**src/rtl/pipeline_pkg.sv**
```systemverilog
// Shared encodings for the pipeline hazard controller: FSM states,
// the hard-wired zero register and bit positions of the stage-enable bundle.
package pipeline_pkg;

  typedef enum logic [1:0] {
    ST_RUN      = 2'd0,
    ST_MEM_WAIT = 2'd1,
    ST_ERROR    = 2'd2
  } hz_state_t;

  // $zero never creates a dependency, whatever the load targets.
  localparam int REG_ZERO = 0;

  // Bit positions inside the stage write-enable bundle.
  localparam int EN_PC     = 0;
  localparam int EN_IF_ID  = 1;
  localparam int EN_ID_EX  = 2;
  localparam int EN_EX_MEM = 3;
  localparam int EN_MEM_WB = 4;
  localparam int NUM_EN    = 5;

endpackage

```
**src/rtl/sat_counter.sv**
```systemverilog
// Saturating up-counter with synchronous clear; sticks at all-ones.
module sat_counter
  import pipeline_pkg::*;
#(
  parameter int CNT_W = 16
) (
  input  logic             clk,
  input  logic             clr,
  input  logic             inc,
  output logic [CNT_W-1:0] count
);

  // Clear wins over increment; once all-ones the value is held.
  always_ff @(posedge clk) begin
    if (clr) begin
      count <= '0;
    end else if (inc && (count != '1)) begin
      count <= count + 1'b1;
    end
  end

endmodule

```
**src/rtl/pipeline_hazard_ctrl.sv**
```systemverilog
// Stall/flush controller for the 5-stage core: load-use bubbles, EX-resolved
// branch flushes, whole-pipe freeze on data-memory wait with a watchdog that
// traps to a sticky error state, plus saturating stall/flush counters.
module pipeline_hazard_ctrl
  import pipeline_pkg::*;
#(
  parameter int REG_AW      = 5,
  parameter int MEM_TIMEOUT = 15,
  parameter int CNT_W       = 16
) (
  input  logic              CLK,
  input  logic              RST,
  input  logic [REG_AW-1:0] ID_RS,
  input  logic [REG_AW-1:0] ID_RT,
  input  logic              ID_USES_RT,
  input  logic [REG_AW-1:0] EX_RT,
  input  logic              EX_MEM_READ,
  input  logic              EX_BR_TAKEN,
  input  logic              MEM_REQ,
  input  logic              MEM_READY,
  output logic              PC_WRITE,
  output logic              PC_SRC_BR,
  output logic              IF_ID_WRITE,
  output logic              IF_ID_FLUSH,
  output logic              ID_EX_WRITE,
  output logic              ID_EX_FLUSH,
  output logic              EX_MEM_WRITE,
  output logic              MEM_WB_WRITE,
  output logic              MEM_ERR,
  output logic [CNT_W-1:0]  STALL_CNT,
  output logic [CNT_W-1:0]  FLUSH_CNT
);

  localparam int WAIT_W = $clog2(MEM_TIMEOUT + 1);

  hz_state_t         state_q, state_d;
  logic [WAIT_W-1:0] wait_q, wait_d;

  logic              freeze;
  logic              load_use;
  logic [NUM_EN-1:0] wr_en;
  logic              pc_src_br;
  logic              if_id_flush;
  logic              id_ex_flush;

  assign freeze   = MEM_REQ && !MEM_READY;
  assign load_use = EX_MEM_READ
                    && (EX_RT != REG_AW'(REG_ZERO))
                    && ((EX_RT == ID_RS) || (ID_USES_RT && (EX_RT == ID_RT)));

  // State and watchdog registers; reset returns to RUN with a clean count.
  always_ff @(posedge CLK) begin
    if (RST) begin
      state_q <= ST_RUN;
      wait_q  <= '0;
    end else begin
      state_q <= state_d;
      wait_q  <= wait_d;
    end
  end

  // Next state: wait_cnt counts every consecutive not-ready cycle of the
  // access, the one that opened the wait included, so ERROR is reached right
  // after MEM_TIMEOUT such cycles.
  always_comb begin
    state_d = state_q;
    wait_d  = wait_q;
    unique case (state_q)
      ST_RUN: begin
        wait_d = '0;
        if (freeze) begin
          state_d = ST_MEM_WAIT;
          wait_d  = WAIT_W'(1);
        end
      end
      ST_MEM_WAIT: begin
        if (MEM_READY) begin
          state_d = ST_RUN;
          wait_d  = '0;
        end else begin
          wait_d = wait_q + 1'b1;
          if (wait_d >= WAIT_W'(MEM_TIMEOUT)) begin
            state_d = ST_ERROR;
          end
        end
      end
      ST_ERROR: begin
        state_d = ST_ERROR;
      end
      default: begin
        state_d = ST_RUN;
        wait_d  = '0;
      end
    endcase
  end

  // Control decode, highest priority first: reset, error, freeze, branch,
  // load-use, normal flow. A released MEM_WAIT decodes exactly like RUN.
  always_comb begin
    wr_en       = '1;
    pc_src_br   = 1'b0;
    if_id_flush = 1'b0;
    id_ex_flush = 1'b0;
    if (RST) begin
      wr_en       = '0;
      if_id_flush = 1'b1;
      id_ex_flush = 1'b1;
    end else if (state_q == ST_ERROR) begin
      wr_en = '0;
    end else if (freeze) begin
      wr_en = '0;
    end else if (EX_BR_TAKEN) begin
      // Squashes the wrong-path instructions in IF and ID, including any
      // dependent of a coincident load.
      pc_src_br   = 1'b1;
      if_id_flush = 1'b1;
      id_ex_flush = 1'b1;
    end else if (load_use) begin
      // Hold PC and IF/ID for one cycle and inject a bubble into EX; the
      // load moves on to MEM, so the hazard clears by itself next cycle.
      wr_en[EN_PC]    = 1'b0;
      wr_en[EN_IF_ID] = 1'b0;
      id_ex_flush     = 1'b1;
    end
  end

  assign PC_WRITE     = wr_en[EN_PC];
  assign IF_ID_WRITE  = wr_en[EN_IF_ID];
  assign ID_EX_WRITE  = wr_en[EN_ID_EX];
  assign EX_MEM_WRITE = wr_en[EN_EX_MEM];
  assign MEM_WB_WRITE = wr_en[EN_MEM_WB];
  assign PC_SRC_BR    = pc_src_br;
  assign IF_ID_FLUSH  = if_id_flush;
  assign ID_EX_FLUSH  = id_ex_flush;
  assign MEM_ERR      = (state_q == ST_ERROR) && !RST;

  sat_counter #(
    .CNT_W (CNT_W)
  ) u_stall_cnt (
    .clk   (CLK),
    .clr   (RST),
    .inc   (!wr_en[EN_PC]),
    .count (STALL_CNT)
  );

  sat_counter #(
    .CNT_W (CNT_W)
  ) u_flush_cnt (
    .clk   (CLK),
    .clr   (RST),
    .inc   (if_id_flush),
    .count (FLUSH_CNT)
  );

endmodule
```
**config.mk**
```make
export PLATFORM = ihp-sg13g2
export DESIGN_NAME = pipeline_hazard_ctrl
export DESIGN_NICKNAME = d
export VERILOG_FILES = /design/src/rtl/pipeline_pkg.sv /design/src/rtl/sat_counter.sv /design/src/rtl/pipeline_hazard_ctrl.sv
export SDC_FILE = /design/constraint.sdc
export NUM_CORES = 1
export LEC_CHECK = 0
export CAP_MARGIN = 25
export CORE_UTILIZATION = 40
export DETAILED_ROUTE_END_ITERATION = 16
export DONT_BUFFER_PORTS = 1
export GPL_ROUTABILITY_DRIVEN = 0
export SETUP_SLACK_MARGIN = 0.5
export SYNTH_ARGS = -nofsm -noshare
export SYNTH_HDL_FRONTEND = slang
export SYNTH_HIERARCHICAL = 1
export SYNTH_SLANG_ARGS = --single-unit
```
**constraint.sdc**
```tcl
create_clock -name CLK -period 2.2 [get_ports CLK]
set_input_delay 0.11 -clock CLK [delete_from_list [all_inputs] [get_ports CLK]]
set_output_delay 0.11 -clock CLK [all_outputs]
set_load 0.05 [all_outputs]
```
**ihp-sg13g2_excerpts/config.mk**
```make
# From ihp-sg13g2/config.mk (excerpt)
# A value set with ?= is a default, which the design's own settings replace.
export DONT_USE_CELLS += \
sg13g2_lgcp_1 \
sg13g2_sighold \
sg13g2_slgcp_1 \
sg13g2_dfrbp_2
export IO_PLACER_V ?= Metal2
export IO_PLACER_H ?= Metal3
export MIN_ROUTING_LAYER    ?= Metal2
export MAX_ROUTING_LAYER    ?= Metal5
```
**ihp-sg13g2_excerpts/tech.lef**
```lef
# From ihp-sg13g2/lef/sg13g2_tech.lef (excerpt)
LAYER Metal1
  TYPE ROUTING ;
  DIRECTION HORIZONTAL ;
  PITCH 0.42 ;
  WIDTH 0.16 ;
END Metal1
LAYER Metal2
  TYPE ROUTING ;
  DIRECTION VERTICAL ;
  PITCH 0.48 ;
  WIDTH 0.20 ;
END Metal2
LAYER Metal3
  TYPE ROUTING ;
  DIRECTION HORIZONTAL ;
  PITCH 0.42 ;
  WIDTH 0.20 ;
END Metal3
LAYER Metal4
  TYPE ROUTING ;
  DIRECTION VERTICAL ;
  PITCH 0.48 ;
  WIDTH 0.20 ;
END Metal4
LAYER Metal5
  TYPE ROUTING ;
  DIRECTION HORIZONTAL ;
  PITCH 0.42 ;
  WIDTH 0.20 ;
END Metal5
# From ihp-sg13g2/lef/sg13g2_stdcell.lef (excerpt)
SITE CoreSite
  CLASS CORE ;
  SIZE 0.48 BY 3.78 ;
END CoreSite
```
**ihp-sg13g2_excerpts/setRC.tcl**
```tcl
# From ihp-sg13g2/setRC.tcl (excerpt)
# kohm/um and pF/um, for estimates until the routed wires are extracted.
set_layer_rc -layer Metal2 -resistance 2.53519E-03 -capacitance 1.69121E-04
set_layer_rc -layer Metal3 -resistance 1.54329E-03 -capacitance 1.82832E-04
set_layer_rc -layer Metal4 -resistance 6.31424E-04 -capacitance 1.66454E-04
set_layer_rc -layer Metal5 -resistance 6.84051E-04 -capacitance 8.57431E-05
set_wire_rc -signal -resistance 2.07259E-03 -capacitance 1.73072E-04
set_wire_rc -clock -resistance 2.48603E-03 -capacitance 1.44812E-04
```
**ihp-sg13g2_excerpts/cells.lib**
```liberty
/* An excerpt, not the whole library; the values are those that the flow read. It holds, for a
   selection of cell families, the type with the most instances after synthesis of run 1. Some cells
   of the worst setup path after synthesis of run 1 are included. Some of that path's arcs have
   their delay table, with only the index points near the path's slews and loads. Of an arc's
   conditions, only those that set its delay on the path are kept. The other tables are samples, cut
   to their first index points. Everything else is left out. */
/* ihp-sg13g2/lib/sg13g2_stdcell_typ_1p20V_25C.lib */
library (sg13g2_stdcell_typ_1p20V_25C) {
  delay_model : table_lookup;
  capacitive_load_unit (1,pf);
  leakage_power_unit : "1pW";
  time_unit : "1ns";
  voltage_unit : "1V";
  nom_temperature : 25;
  nom_voltage : 1.2;
  operating_conditions (sg13g2_stdcell_typ_1p20V_25C) {
    process : 1;
    temperature : 25;
    voltage : 1.2;
  }
  lu_table_template (TIMING_DELAY_7x7ds1) {
    variable_1 : input_net_transition;
    variable_2 : total_output_net_capacitance;
  }
  power_lut_template (passive_POWER_7x1ds1) {
    variable_1 : input_transition_time;
  }
  cell (sg13g2_a21o_1) {
    area : 12.7008;
    pin (X) {
      direction : "output";
      function : "((A1*A2)+B1)";
      max_capacitance : 0.3;
      timing () {
        related_pin : "A2";
        timing_sense : positive_unate;
        timing_type : combinational;
        when : "!B1";
        cell_rise (TIMING_DELAY_7x7ds1) {
          index_1 ("0.0186, 0.0966");
          index_2 ("0.0648, 0.108, 0.18");
          values ( \
            "0.271057, 0.390935, 0.59023", \
            "0.304773, 0.424575, 0.62442" \
          );
        }
      }
    }
    pin (A1) {
      direction : "input";
      capacitance : 0.00271758;
    }
    pin (A2) {
      direction : "input";
      capacitance : 0.00280734;
    }
    pin (B1) {
      direction : "input";
      capacitance : 0.00263163;
    }
  }
  cell (sg13g2_a21oi_1) {
    area : 9.072;
    cell_leakage_power : 114.477;
    pin (Y) {
      direction : "output";
      function : "!((A1*A2)+B1)";
      max_capacitance : 0.3;
    }
    pin (A1) {
      direction : "input";
      capacitance : 0.00301392;
    }
    pin (A2) {
      direction : "input";
      capacitance : 0.00304949;
    }
    pin (B1) {
      direction : "input";
      capacitance : 0.00287829;
    }
  }
  cell (sg13g2_dfrbpq_1) {
    area : 48.9888;
    cell_leakage_power : 510.516;
    pin (Q) {
      direction : "output";
      function : "IQ";
      max_capacitance : 0.3;
      timing () {
        related_pin : "CLK";
        timing_sense : non_unate;
        timing_type : rising_edge;
        cell_rise (TIMING_DELAY_7x7ds1) {
          index_1 ("0.0186, 0.0966");
          index_2 ("0.001, 0.0234");
          values ( \
            "0.156312, 0.221556", \
            "0.193883, 0.259702" \
          );
        }
      }
    }
    pin (CLK) {
      direction : "input";
      capacitance : 0.00276968;
      internal_power () {
        rise_power (passive_POWER_7x1ds1) {
          index_1 ("0.0186, 0.0966");
          values ( \
            "0.0110468, 0.0106605" \
          );
        }
      }
    }
    pin (D) {
      direction : "input";
      capacitance : 0.00141962;
    }
    pin (RESET_B) {
      direction : "input";
      capacitance : 0.00508666;
    }
    ff (IQ,IQN) {
      clear : "RESET_B'";
      clocked_on : "CLK";
      next_state : "D";
    }
  }
  cell (sg13g2_mux2_1) {
    area : 18.144;
    pin (X) {
      direction : "output";
      function : "(!S*A0)+(S*A1)";
      max_capacitance : 0.3;
      timing () {
        related_pin : "S";
        timing_sense : negative_unate;
        timing_type : combinational;
        when : "(A0 * !A1)";
        cell_fall (TIMING_DELAY_7x7ds1) {
          index_1 ("0.0186, 0.0966, 0.174");
          index_2 ("0.001, 0.0234, 0.039");
          values ( \
            "0.138607, 0.204684, 0.240811", \
            "0.171992, 0.237997, 0.274246", \
            "0.193266, 0.259153, 0.295551" \
          );
        }
      }
    }
    pin (A0) {
      direction : "input";
      capacitance : 0.00278055;
    }
    pin (A1) {
      direction : "input";
      capacitance : 0.00288461;
    }
    pin (S) {
      direction : "input";
      capacitance : 0.00505031;
    }
  }
  cell (sg13g2_nand2b_1) {
    area : 9.072;
    pin (Y) {
      direction : "output";
      function : "!(!A_N*B)";
      max_capacitance : 0.3;
      timing () {
        related_pin : "A_N";
        timing_sense : positive_unate;
        timing_type : combinational;
        cell_rise (TIMING_DELAY_7x7ds1) {
          index_1 ("0.0186, 0.0966");
          index_2 ("0.001, 0.0234");
          values ( \
            "0.0520899, 0.117563", \
            "0.0854411, 0.151485" \
          );
        }
      }
    }
    pin (A_N) {
      direction : "input";
      capacitance : 0.00224218;
    }
    pin (B) {
      direction : "input";
      capacitance : 0.00302537;
    }
  }
  cell (sg13g2_nand3_1) {
    area : 9.072;
    cell_leakage_power : 87.1848;
    pin (Y) {
      direction : "output";
      function : "!(A*B*C)";
      max_capacitance : 0.3;
    }
    pin (A) {
      direction : "input";
      capacitance : 0.00287977;
    }
    pin (B) {
      direction : "input";
      capacitance : 0.00300949;
    }
    pin (C) {
      direction : "input";
      capacitance : 0.00297917;
    }
  }
  cell (sg13g2_nor2_1) {
    area : 7.2576;
    cell_leakage_power : 82.9235;
    pin (Y) {
      direction : "output";
      function : "!(A+B)";
      max_capacitance : 0.3;
    }
    pin (A) {
      direction : "input";
      capacitance : 0.00304068;
    }
    pin (B) {
      direction : "input";
      capacitance : 0.00291906;
    }
  }
  cell (sg13g2_nor3_2) {
    area : 16.3296;
    pin (Y) {
      direction : "output";
      function : "!(A+B+C)";
      max_capacitance : 0.6;
      timing () {
        related_pin : "A";
        timing_sense : negative_unate;
        timing_type : combinational;
        cell_rise (TIMING_DELAY_7x7ds1) {
          index_1 ("0.0966, 0.174");
          index_2 ("0.001, 0.0468");
          values ( \
            "0.0948904, 0.301871", \
            "0.109775, 0.323608" \
          );
        }
      }
    }
    pin (A) {
      direction : "input";
      capacitance : 0.00575969;
    }
    pin (B) {
      direction : "input";
      capacitance : 0.0057518;
    }
    pin (C) {
      direction : "input";
      capacitance : 0.00557185;
    }
  }
  cell (sg13g2_o21ai_1) {
    area : 9.072;
    cell_leakage_power : 126.64;
    pin (Y) {
      direction : "output";
      function : "!((A1+A2)*B1)";
      max_capacitance : 0.3;
    }
    pin (A1) {
      direction : "input";
      capacitance : 0.00337155;
    }
    pin (A2) {
      direction : "input";
      capacitance : 0.0033406;
    }
    pin (B1) {
      direction : "input";
      capacitance : 0.00320963;
    }
  }
}
```
### Word level (Yosys, flattened, before mapping)

Cells that the tools add are included.

* eq/ne operators: 8
* reductions and logical operators: 14
* $lt $le $gt $ge: 1
* $add $sub $neg: 3
* muxes and demuxes: 23

Operators by type and width (count)
* adder 16 x 1 -> 16 bit, second input constant: 2
* inequality test 16 bit, second input constant: 2
* 2-to-1 mux 2 bit: 6
* one-hot mux 4 bit (3 select lines): 1
* 2-to-1 mux 1 bit: 11
* == test 5 bit: 2
* 2-to-1 mux 5 bit: 2
* logical AND 1 bit: 7
* one-hot mux 2 bit (3 select lines): 1
* nonzero test 5 bit: 1
* adder 4 x 1 -> 4 bit, second input constant: 1
* >= comparator 4 bit, second input constant: 1
* 2-to-1 mux 4 bit: 1
* zero test 1 bit: 3
* 2-to-1 mux 3 bit: 1
* inequality test 3 bit, second input constant: 1
* == test 2 x 1 -> 1 bit, second input constant: 1
* == test 2 bit, second input constant: 1
* zero test 2 bit: 1
* inequality test 2 bit, second input constant: 1
* AND reduction 2 bit: 1
* logical OR 1 bit: 1

* output and inout bits: 41
* bits of input ports: 22
* register bits: 38
* logic and storage cells: 53

### Longest topological paths before layout

Gate-level depths: netlist of run 1.

* depth in word-level cells: 11
* mapped depth: 9

### By module

The synthesis of run 1 kept the hierarchy.

Modules (own cells, without submodules)
* sat_counter: area each 1571.3 sq um, times used 2, cells each 96
* pipeline_hazard_ctrl: area each 914.4 sq um, times used 1, cells each 63

### Worst setup path after synthesis of run 1

No wires, ideal clock.

* path kind: flip-flop to flip-flop
* from: register state_q[0]
* to: register u_flush_cnt.count[11]
* cell stages (with the launch flop): 8
* path buffers: 0
* data arrival time: 1.361 ns
* setup time: 0.122 ns
* path slack: 0.717 ns
* cell sequence: dfrbpq_1 -> nand2b_1 -> and2_1 -> a21o_1 -> nand2_1 -> nor3_2 -> and2_1 -> mux2_1

* word-level cells in the longest chain between the ends: 4

RTL lines
* start, declared: RTL line pipeline_hazard_ctrl.sv:36 `hz_state_t state_q, state_d;`
* start signal, assigned: RTL line pipeline_hazard_ctrl.sv:57 `state_q <= state_d;`
* == test 2 bit: RTL line pipeline_hazard_ctrl.sv:108 `end else if (state_q == ST_ERROR) begin`
* 2-to-1 mux 1 bit: RTL line pipeline_hazard_ctrl.sv:108
* 2-to-1 mux 1 bit: RTL line pipeline_hazard_ctrl.sv:104 `if (RST) begin`
* net IF_ID_FLUSH: RTL line pipeline_hazard_ctrl.sv:24 `output logic IF_ID_FLUSH,`
* logical AND 1 bit: RTL line sat_counter.sv:17 `end else if (inc && (count != '1)) begin`
* end signal, assigned: RTL line sat_counter.sv:18 `count <= count + 1'b1;`
* end, declared: RTL line sat_counter.sv:10 `output logic [CNT_W-1:0] count`

The timed path passes the listed nets, and every way through them passes these cells.
A chain may end at the register's enable or synchronous reset.

### Final worst setup path of run 1

* from: register state_q[0]
* to: register u_flush_cnt.count[6]

* word-level cells in the longest chain between the ends: 4

RTL lines (RTL line)
* == test 2 bit: pipeline_hazard_ctrl.sv:108
* 2-to-1 mux 1 bit: pipeline_hazard_ctrl.sv:108
* 2-to-1 mux 1 bit: pipeline_hazard_ctrl.sv:104
* logical AND 1 bit: sat_counter.sv:17

Every way passes these cells.

### Use of the excerpt's cells after synthesis of run 1

Instances and area
* dfrbpq_1: count 38, area of all instances 1861.6 sq um
* a21oi_1: count 27, area of all instances 244.9 sq um
* o21ai_1: count 23, area of all instances 208.7 sq um
* nor2_1: count 18, area of all instances 130.6 sq um
* nand3_1: count 16, area of all instances 145.2 sq um
* mux2_1: count 6, area of all instances 108.9 sq um
* nor3_2: count 5, area of all instances 81.6 sq um
* a21o_1: count 5, area of all instances 63.5 sq um
* nand2b_1: count 4, area of all instances 36.3 sq um
* types not in the excerpt (21): count 113, area of all instances 1175.7 sq um
* total: count 255, area of all instances 4057.0 sq um

### Slew, load and delay along the worst setup path after synthesis of run 1

No wires, ideal clock.

* path kind: flip-flop to flip-flop
* launch clock arrival: 0.0000 ns

Arcs
* dfrbpq_1: timing arc CLK -> Q, transitions rise -> rise, input transition 0.0000 ns, output load 0.0209 pF, cell delay 0.2052 ns, arrival at the output 0.2052 ns
* nand2b_1: timing arc A_N -> Y, transitions rise -> rise, input transition 0.0935 ns, output load 0.0178 pF, cell delay 0.1336 ns, arrival at the output 0.3388 ns
* and2_1: timing arc A -> X, transitions rise -> rise, input transition 0.0901 ns, output load 0.0083 pF, cell delay 0.1185 ns, arrival at the output 0.4572 ns
* a21o_1: timing arc A2 -> X, transitions rise -> rise, input transition 0.0487 ns, output load 0.0676 pF, cell delay 0.2918 ns, arrival at the output 0.7490 ns
* nand2_1: timing arc B -> Y, transitions rise -> fall, input transition 0.2827 ns, output load 0.0145 pF, cell delay 0.1743 ns, arrival at the output 0.9233 ns
* nor3_2: timing arc A -> Y, transitions fall -> rise, input transition 0.1368 ns, output load 0.0119 pF, cell delay 0.1525 ns, arrival at the output 1.0759 ns
* and2_1: timing arc A -> X, transitions rise -> rise, input transition 0.1383 ns, output load 0.0081 pF, cell delay 0.1322 ns, arrival at the output 1.2080 ns
* mux2_1: timing arc S -> X, transitions rise -> fall, input transition 0.0496 ns, output load 0.0014 pF, cell delay 0.1531 ns, arrival at the output 1.3612 ns

* data arrival time: 1.3612 ns
* data required time: 2.0780 ns
* path slack: 0.7168 ns

==> results of run 1 <==
registers in the layout, summed over array words and instances (netlist names):
name               cells
state_q                2
u_flush_cnt/count     16
u_stall_cnt/count     16
wait_q                 4
worst max path at each step:
stage	from	to	cells past startpoint
final	state_q[0]	u_flush_cnt/count[6]	7
after global routing	state_q[0]	u_stall_cnt/count[9]	8
after CTS	state_q[0]	IF_ID_WRITE	5
after detailed placement	state_q[0]	IF_ID_WRITE	5
after global placement	state_q[0]	PC_WRITE	5
after floorplan	state_q[0]	u_flush_cnt/count[11]	7
synthesized netlist by cell type, types with 5 or more instances:
cell type	count
dfrbpq_1	38
a21oi_1	27
o21ai_1	23
nor2_1	18
nand3_1	16
inv_1	13
and2_1	12
nand4_1	12
xor2_1	12
nor2b_1	11
nand2_1	10
and4_1	6
mux2_1	6
a21o_1	5
buf_1	5
nor3_2	5
nor4_1	5
stage by stage:
stage / hold slack, ns / setup WS, ns / utilization [%] / cells
after global placement: 0.1766 / 0.4874 / 43.50 / 287
after detailed placement: 0.1799 / 0.4596 / 43.50 / 287
after floorplan: 0.1627 / 0.7169 / - / 290
after CTS: 0.003322 / 0.5605 / 45.47 / 301
after global routing: 0.02104 / 0.4956 / 45.88 / 304
final: 0.01966 / 0.6452 / 45.88 / 304
routing by layer:
layer	global-route usage (%)	wire, µm	up-vias
Metal5	0	0	-
Metal4	0.2301	153	0
Metal3	9.896	3547	27
Metal2	14.65	4163	856
Metal1	-	-	1006
critical path: cells and delay by family, from the launching register on:
| kind | cells | cell delay (ns) |
|---|---|---|
| AOI/OAI and AO/OA | 3 | 0.45 |
| DFF | 1 | 0.24 |
| and+or+nand+nor | 4 | 0.73 |
power groups by stage:
stage               clock network [mW]  logic, mW  registers (mW)
floorplan                            0     0.0598           0.976
CTS                              0.318     0.0718           0.968
detailed placement                   0     0.0647           0.980
finish                           0.307     0.0750           0.968
global route                     0.345     0.0836           0.969
global placement                     0     0.0633           0.979
layout make-up:
type                    count  area share, %
inverters                  13          1.564
multi-input cells         196          45.81
repair buffers              8          2.246
clock buffers               9          2.888
tie cells                  38          6.097
clock inverters             2         0.2407
flip-flops and latches     38          41.16
timing repair:
| item | 4_1_cts | 5_1_grt |
|---|---|---|
| hold buffers | 3 | 1 |
| endpoints found under the setup margin | 3 | 4 |
| pin swaps | 0 | 1 |
| gates resized for setup | 2 | 2 |
| endpoints found under the hold margin | 12 | 1 |
kinds of logic after synthesis:
family                 share of synthesized area [%]
AND/OR/NAND/NOR                                30.59
XOR/XNOR                                       4.651
flip-flops                                     45.89
buffers and inverters                          2.639
multiplexers                                   2.683
AO/OA/AOI/OAI                                  13.01
other                                         0.5367
==> results.py, run 1 <==
metrics = {
    "run_status": {
        "outcome": "finished, final reports clean",
    },
    "cts": {
        "root_buffer": "buf_4",
        "clk_latency_ns": 0.23,
        "cts_buffers": 9,
        "cts_setup_buffers": 0,
        "htree_levels": 3,
        "clk_path_buf_depth": 2,
        "path_clk_slew_ns": 0.04,
        "cts.sinks": 38,
        "cts_tree": "done",
    },
    "placed_design": {
        "hpwl_um": 5730,
        "port_buffers": 0,
        "place_area_mm2": 0.004289,
    },
    "routing": {
        "wl_um": 7864,
        "ant_nets": 0,
        "drc": 0,
        "num_vias": 1889,
        "routed_via_density": 6.214,
        "wl_per_cell_um": 25.87,
        "dr.pass1.iters": 4,
        "drtIter0Drc": 107,
    },
    "cells_and_area": {
        "fill_cells": 589,
        "final_nets": 326,
        "drive_above_1_share_pct": 8.224,
        "multi_input_area_mm2": 0.002072,
        "area_growth_pct": 11.49,
        "ff_latch_area_mm2": 0.001862,
        "final_area_mm2": 0.004523,
        "diodes": 0,
        "final_cell_mix": "dfrbpq_1 (38), tiehi (38), a21oi_1 (27)",
    },
    "logic_synthesis": {
        "synth_area_leaders": "dfrbpq_1 (46%), a21oi_1 (6.0%), o21ai_1 (5.1%)",
        "synth.distinct_cells": 30,
        "netlist_area_mm2": 0.004057,
        "synth_top_cell_by_area": "dfrbpq_1",
        "ys.flop_type": "dfrbpq_1",
        "synth_top_area_share_pct": 45.89,
        "ys_warn_count": 5,
        "postSynthAreaPerCell_um2": 15.91,
        "netlist_instances": 255,
        "seq_area_frac_synth_pct": 45.89,
        "ys_seq_elements": 38,
    },
    "power_and_ir_drop": {
        "vdd_drop_max_v": 0.003187,
        "p_leak_nw": 347.9,
        "power_switching_mw": 0.2277,
        "seqPwrFrac_pct": 71.7,
        "p_comb_share_pct": 5.6,
        "power_mw": 1.350,
        "swShare_pct": 16.86,
        "p_clk_share_pct": 22.7,
        "powerDensity_mw_per_mm2": 298.4,
        "internal_power_mw": 1.122,
    },
    "floorplanning": {
        "dieHeight_um": 135.7,
        "std_cell_rows": 26,
        "well_tap_count": 0,
        "initial_core_util_pct": 41.15,
        "core_region_area_mm2": 0.009859,
        "die-area_mm2": 0.01842,
        "io_pins": 63,
        "die_x_um": 135.7,
    },
    "hold_path": {
        "hold_path.class": "input pin to register",
        "min_path_cells": 2,
        "holdPathEnd": "wait_q[2]",
        "hp-start": "RST",
    },
    "timing": {
        "skew_ns": 0.005204,
        "slew_headroom_pct": 82.41,
        "setup_tns_ns": 0,
        "period_share_pct": 70.67,
        "grt_setup_unrepaired": "no",
        "fmax_mhz": 643.2,
        "setup_viol": 0,
        "min_period_ns": 1.555,
        "drv_fanout": 0,
        "slew_violations": 0,
        "hold_viol_final": 0,
        "tightest_slew_ns": 0.4411,
    },
    "critical_path": {
        "cp_slowest_stage_delay_ns": 0.26,
        "slowest_stage": "and4_1",
        "arrival_ns": 1.66,
        "crit_type": "register to register",
        "worstPathRequired_ns": 2.30,
        "cp-start-kind": "register",
        "cp_max_fo": 8,
        "timing.rr.start": "state_q[0]",
        "r2r_slack_ns": 0.65,
        "worstSetupEndpointType": "register",
        "crit_top_cell": "a21o_1",
        "r2r-end": "u_flush_cnt/count[6]",
        "r2r_cells": 7,
        "crit_chain": "nand2b_1, and2_1, a21o_1, and4_1, nand4_1, a21o_1, a21oi_1",
    },
    "grt": {
        "grt_pass1_wl_um": 12140,
        "track_usage_pct": 6.056,
        "grt_max_degree": 22,
        "grt_overflow": 0,
        "grt_pass1_vias": 1862,
        "antenna_found_initial": 0,
    },
    "flow_run": {
        "drv_cap": 0,
    },
}
No activity file was read; power rests on OpenSTA's default activity.
==> inputs of run 2 (changes only) <==
==> constraint.sdc (replaced) <==
create_clock -name CLK -period 1.5 [get_ports CLK]
set_input_delay 0.075 -clock CLK [delete_from_list [all_inputs] [get_ports CLK]]
set_output_delay 0.075 -clock CLK [all_outputs]
set_load 0.05 [all_outputs]
==> results.py, run 2 (synthesis results as in run 1) <==
metrics = {
    "routing": {
        "num_vias": 2097,
        "wl_um": 8580,
        "drtIter0Drc": 117,
        "drc": 0,
        "wl_per_cell_um": 22.76,
        "routed_via_density": 5.562,
        "dr.pass1.iters": 4,
        "ant_nets": 0,
    },
    "cts": {
        "cts_tree": "done",
        "cts.sinks": 38,
        "clk_latency_ns": 0.23,
        "ctsHoldBuffers": 1,
        "clk_path_buf_depth": 2,
        "htree_levels": 3,
        "root_buffer": "buf_4",
        "cts_buffers": 9,
        "path_clk_slew_ns": 0.05,
    },
    "grt": {
        "grt_pass1_wl_um": 13530,
        "grt_overflow": 0,
        "antenna_found_initial": 0,
        "grt_pass1_vias": 2084,
        "track_usage_pct": 6.603,
        "grt_max_degree": 33,
    },
    "floorplanning": {
        "dieHeight_um": 135.7,
        "initial_core_util_pct": 41.15,
        "core_region_area_mm2": 0.009859,
        "well_tap_count": 0,
        "die-area_mm2": 0.01842,
        "die_x_um": 135.7,
        "io_pins": 63,
        "std_cell_rows": 26,
    },
    "power_and_ir_drop": {
        "powerDensity_mw_per_mm2": 387.5,
        "p_leak_nw": 301.3,
        "vdd_drop_max_v": 0.003263,
    },
    "timing": {
        "drv_fanout": 0,
        "tightest_slew_ns": 0.3417,
        "slew_violations": 0,
        "grt_setup_unrepaired": "yes",
        "setup_slack_ns": 0.2140,
        "slew_headroom_pct": 86.37,
        "period_share_pct": 85.73,
        "skew_ns": 0.007700,
        "hold_slack_ns": -0.1002,
        "hold_viol_final": 16,
        "fmax_mhz": 777.6,
        "setup_tns_ns": 0,
        "min_period_ns": 1.286,
        "setup_viol": 0,
    },
    "run_status": {
        "failed_checks": "hold timing",
        "outcome": "complete, but fails checks",
    },
    "cells_and_area": {
        "diodes": 0,
        "drive_above_1_share_pct": 22.55,
        "final_cell_mix": "buf_1 (54), tiehi (38), o21ai_1 (23)",
        "post-route-util_pct": 54.53,
        "area_growth_pct": 32.51,
        "stdcell_count": 377,
        "final_common_cell": "buf_1",
        "reg_top3": "u_flush_cnt/count x16, u_stall_cnt/count x16, wait_q x4",
        "final_nets": 394,
    },
    "hold_path": {
        "min_path_cells": 1,
        "hold_path.class": "input pin to register",
    },
    "critical_path": {
        "slowest_stage": "dfrbpq_2",
        "worstPathRequired_ns": 1.61,
        "path_depth": 9,
        "cp-start-kind": "register",
        "arrival_ns": 1.40,
        "crit_chain": "nand2b_1, and2_2, nor2b_2, nand2_2, buf_1, and4_1, nand4_1, a21o_1, a21oi_2",
        "path_delay_family": "simple AND/OR/NAND/NOR gates",
        "critPathBufInv": 1,
        "cp_max_fo": 4,
        "worstSetupEndpointType": "register",
        "r2r_cells": 9,
        "crit_type": "register to register",
        "cp_slowest_stage_delay_ns": 0.19,
    },
    "placed_design": {
        "hpwl_um": 6171,
        "port_buffers": 0,
        "place_ws_ns": 0.09827,
        "dp.cells": 314,
    },
    "flow_run": {
        "drv_cap": 0,
    },
}
==> run 2: layout make-up <==
| type | instances | area [µm²] |
|---|---|---|
| fillers | 573 | 4483 |
| multi-input cells | 196 | 2152 |
| flip-flops and latches | 38 | 1892 |
| repair buffers | 76 | 807.4 |
| tie cells | 38 | 275.8 |
| clock buffers | 14 | 166.9 |
| inverters | 13 | 70.76 |
| clock inverters | 2 | 10.89 |
==> run 2: path summary, 6_finish.rpt <==
| path | start | to | slack (ns) |
|---|---|---|---|
| max | state_q[0] | u_stall_cnt/count[6] | 0.21 |
| min reg2reg | u_flush_cnt/count[11] | u_flush_cnt/count[12] | 0.35 |
| max reg2reg | state_q[0] | u_stall_cnt/count[6] | 0.21 |
| min | RST | state_q[1] | -0.10 |
==> run 2: per-layer routing <==
metal	vias up	track usage, %	wire (µm)
Metal5	-	0	0
Metal3	36	9.620	3451
Metal2	912	17.74	4939
Metal4	0	0	189
Metal1	1149	-	-
==> run 2: metrics by stage <==
step | power [mW] | hold slack, ns | instance area (µm²)
floorplan | 1.525 | 0.1277 | 4356
global placement | 1.551 | 0.1394 | 4585
detailed placement | 1.554 | 0.1392 | 4585
CTS | 2.091 | -0.09922 | 5184
global route | 2.160 | -0.1162 | 5376
finish | 2.083 | -0.1002 | 5376
==> run 2: power by group <==
part           internal (mW)  switching, mW
Clock                  0.261          0.244
Sequential              1.39         0.0112
Combinational         0.0740          0.106
Total                   1.72          0.360
==> run 2: what timing repair did <==
action	CTS	global route
endpoints found under the hold margin	16	16
endpoints found under the setup margin	41	42
setup buffers	32	14
resized for setup	25	13
pin swaps	29	11
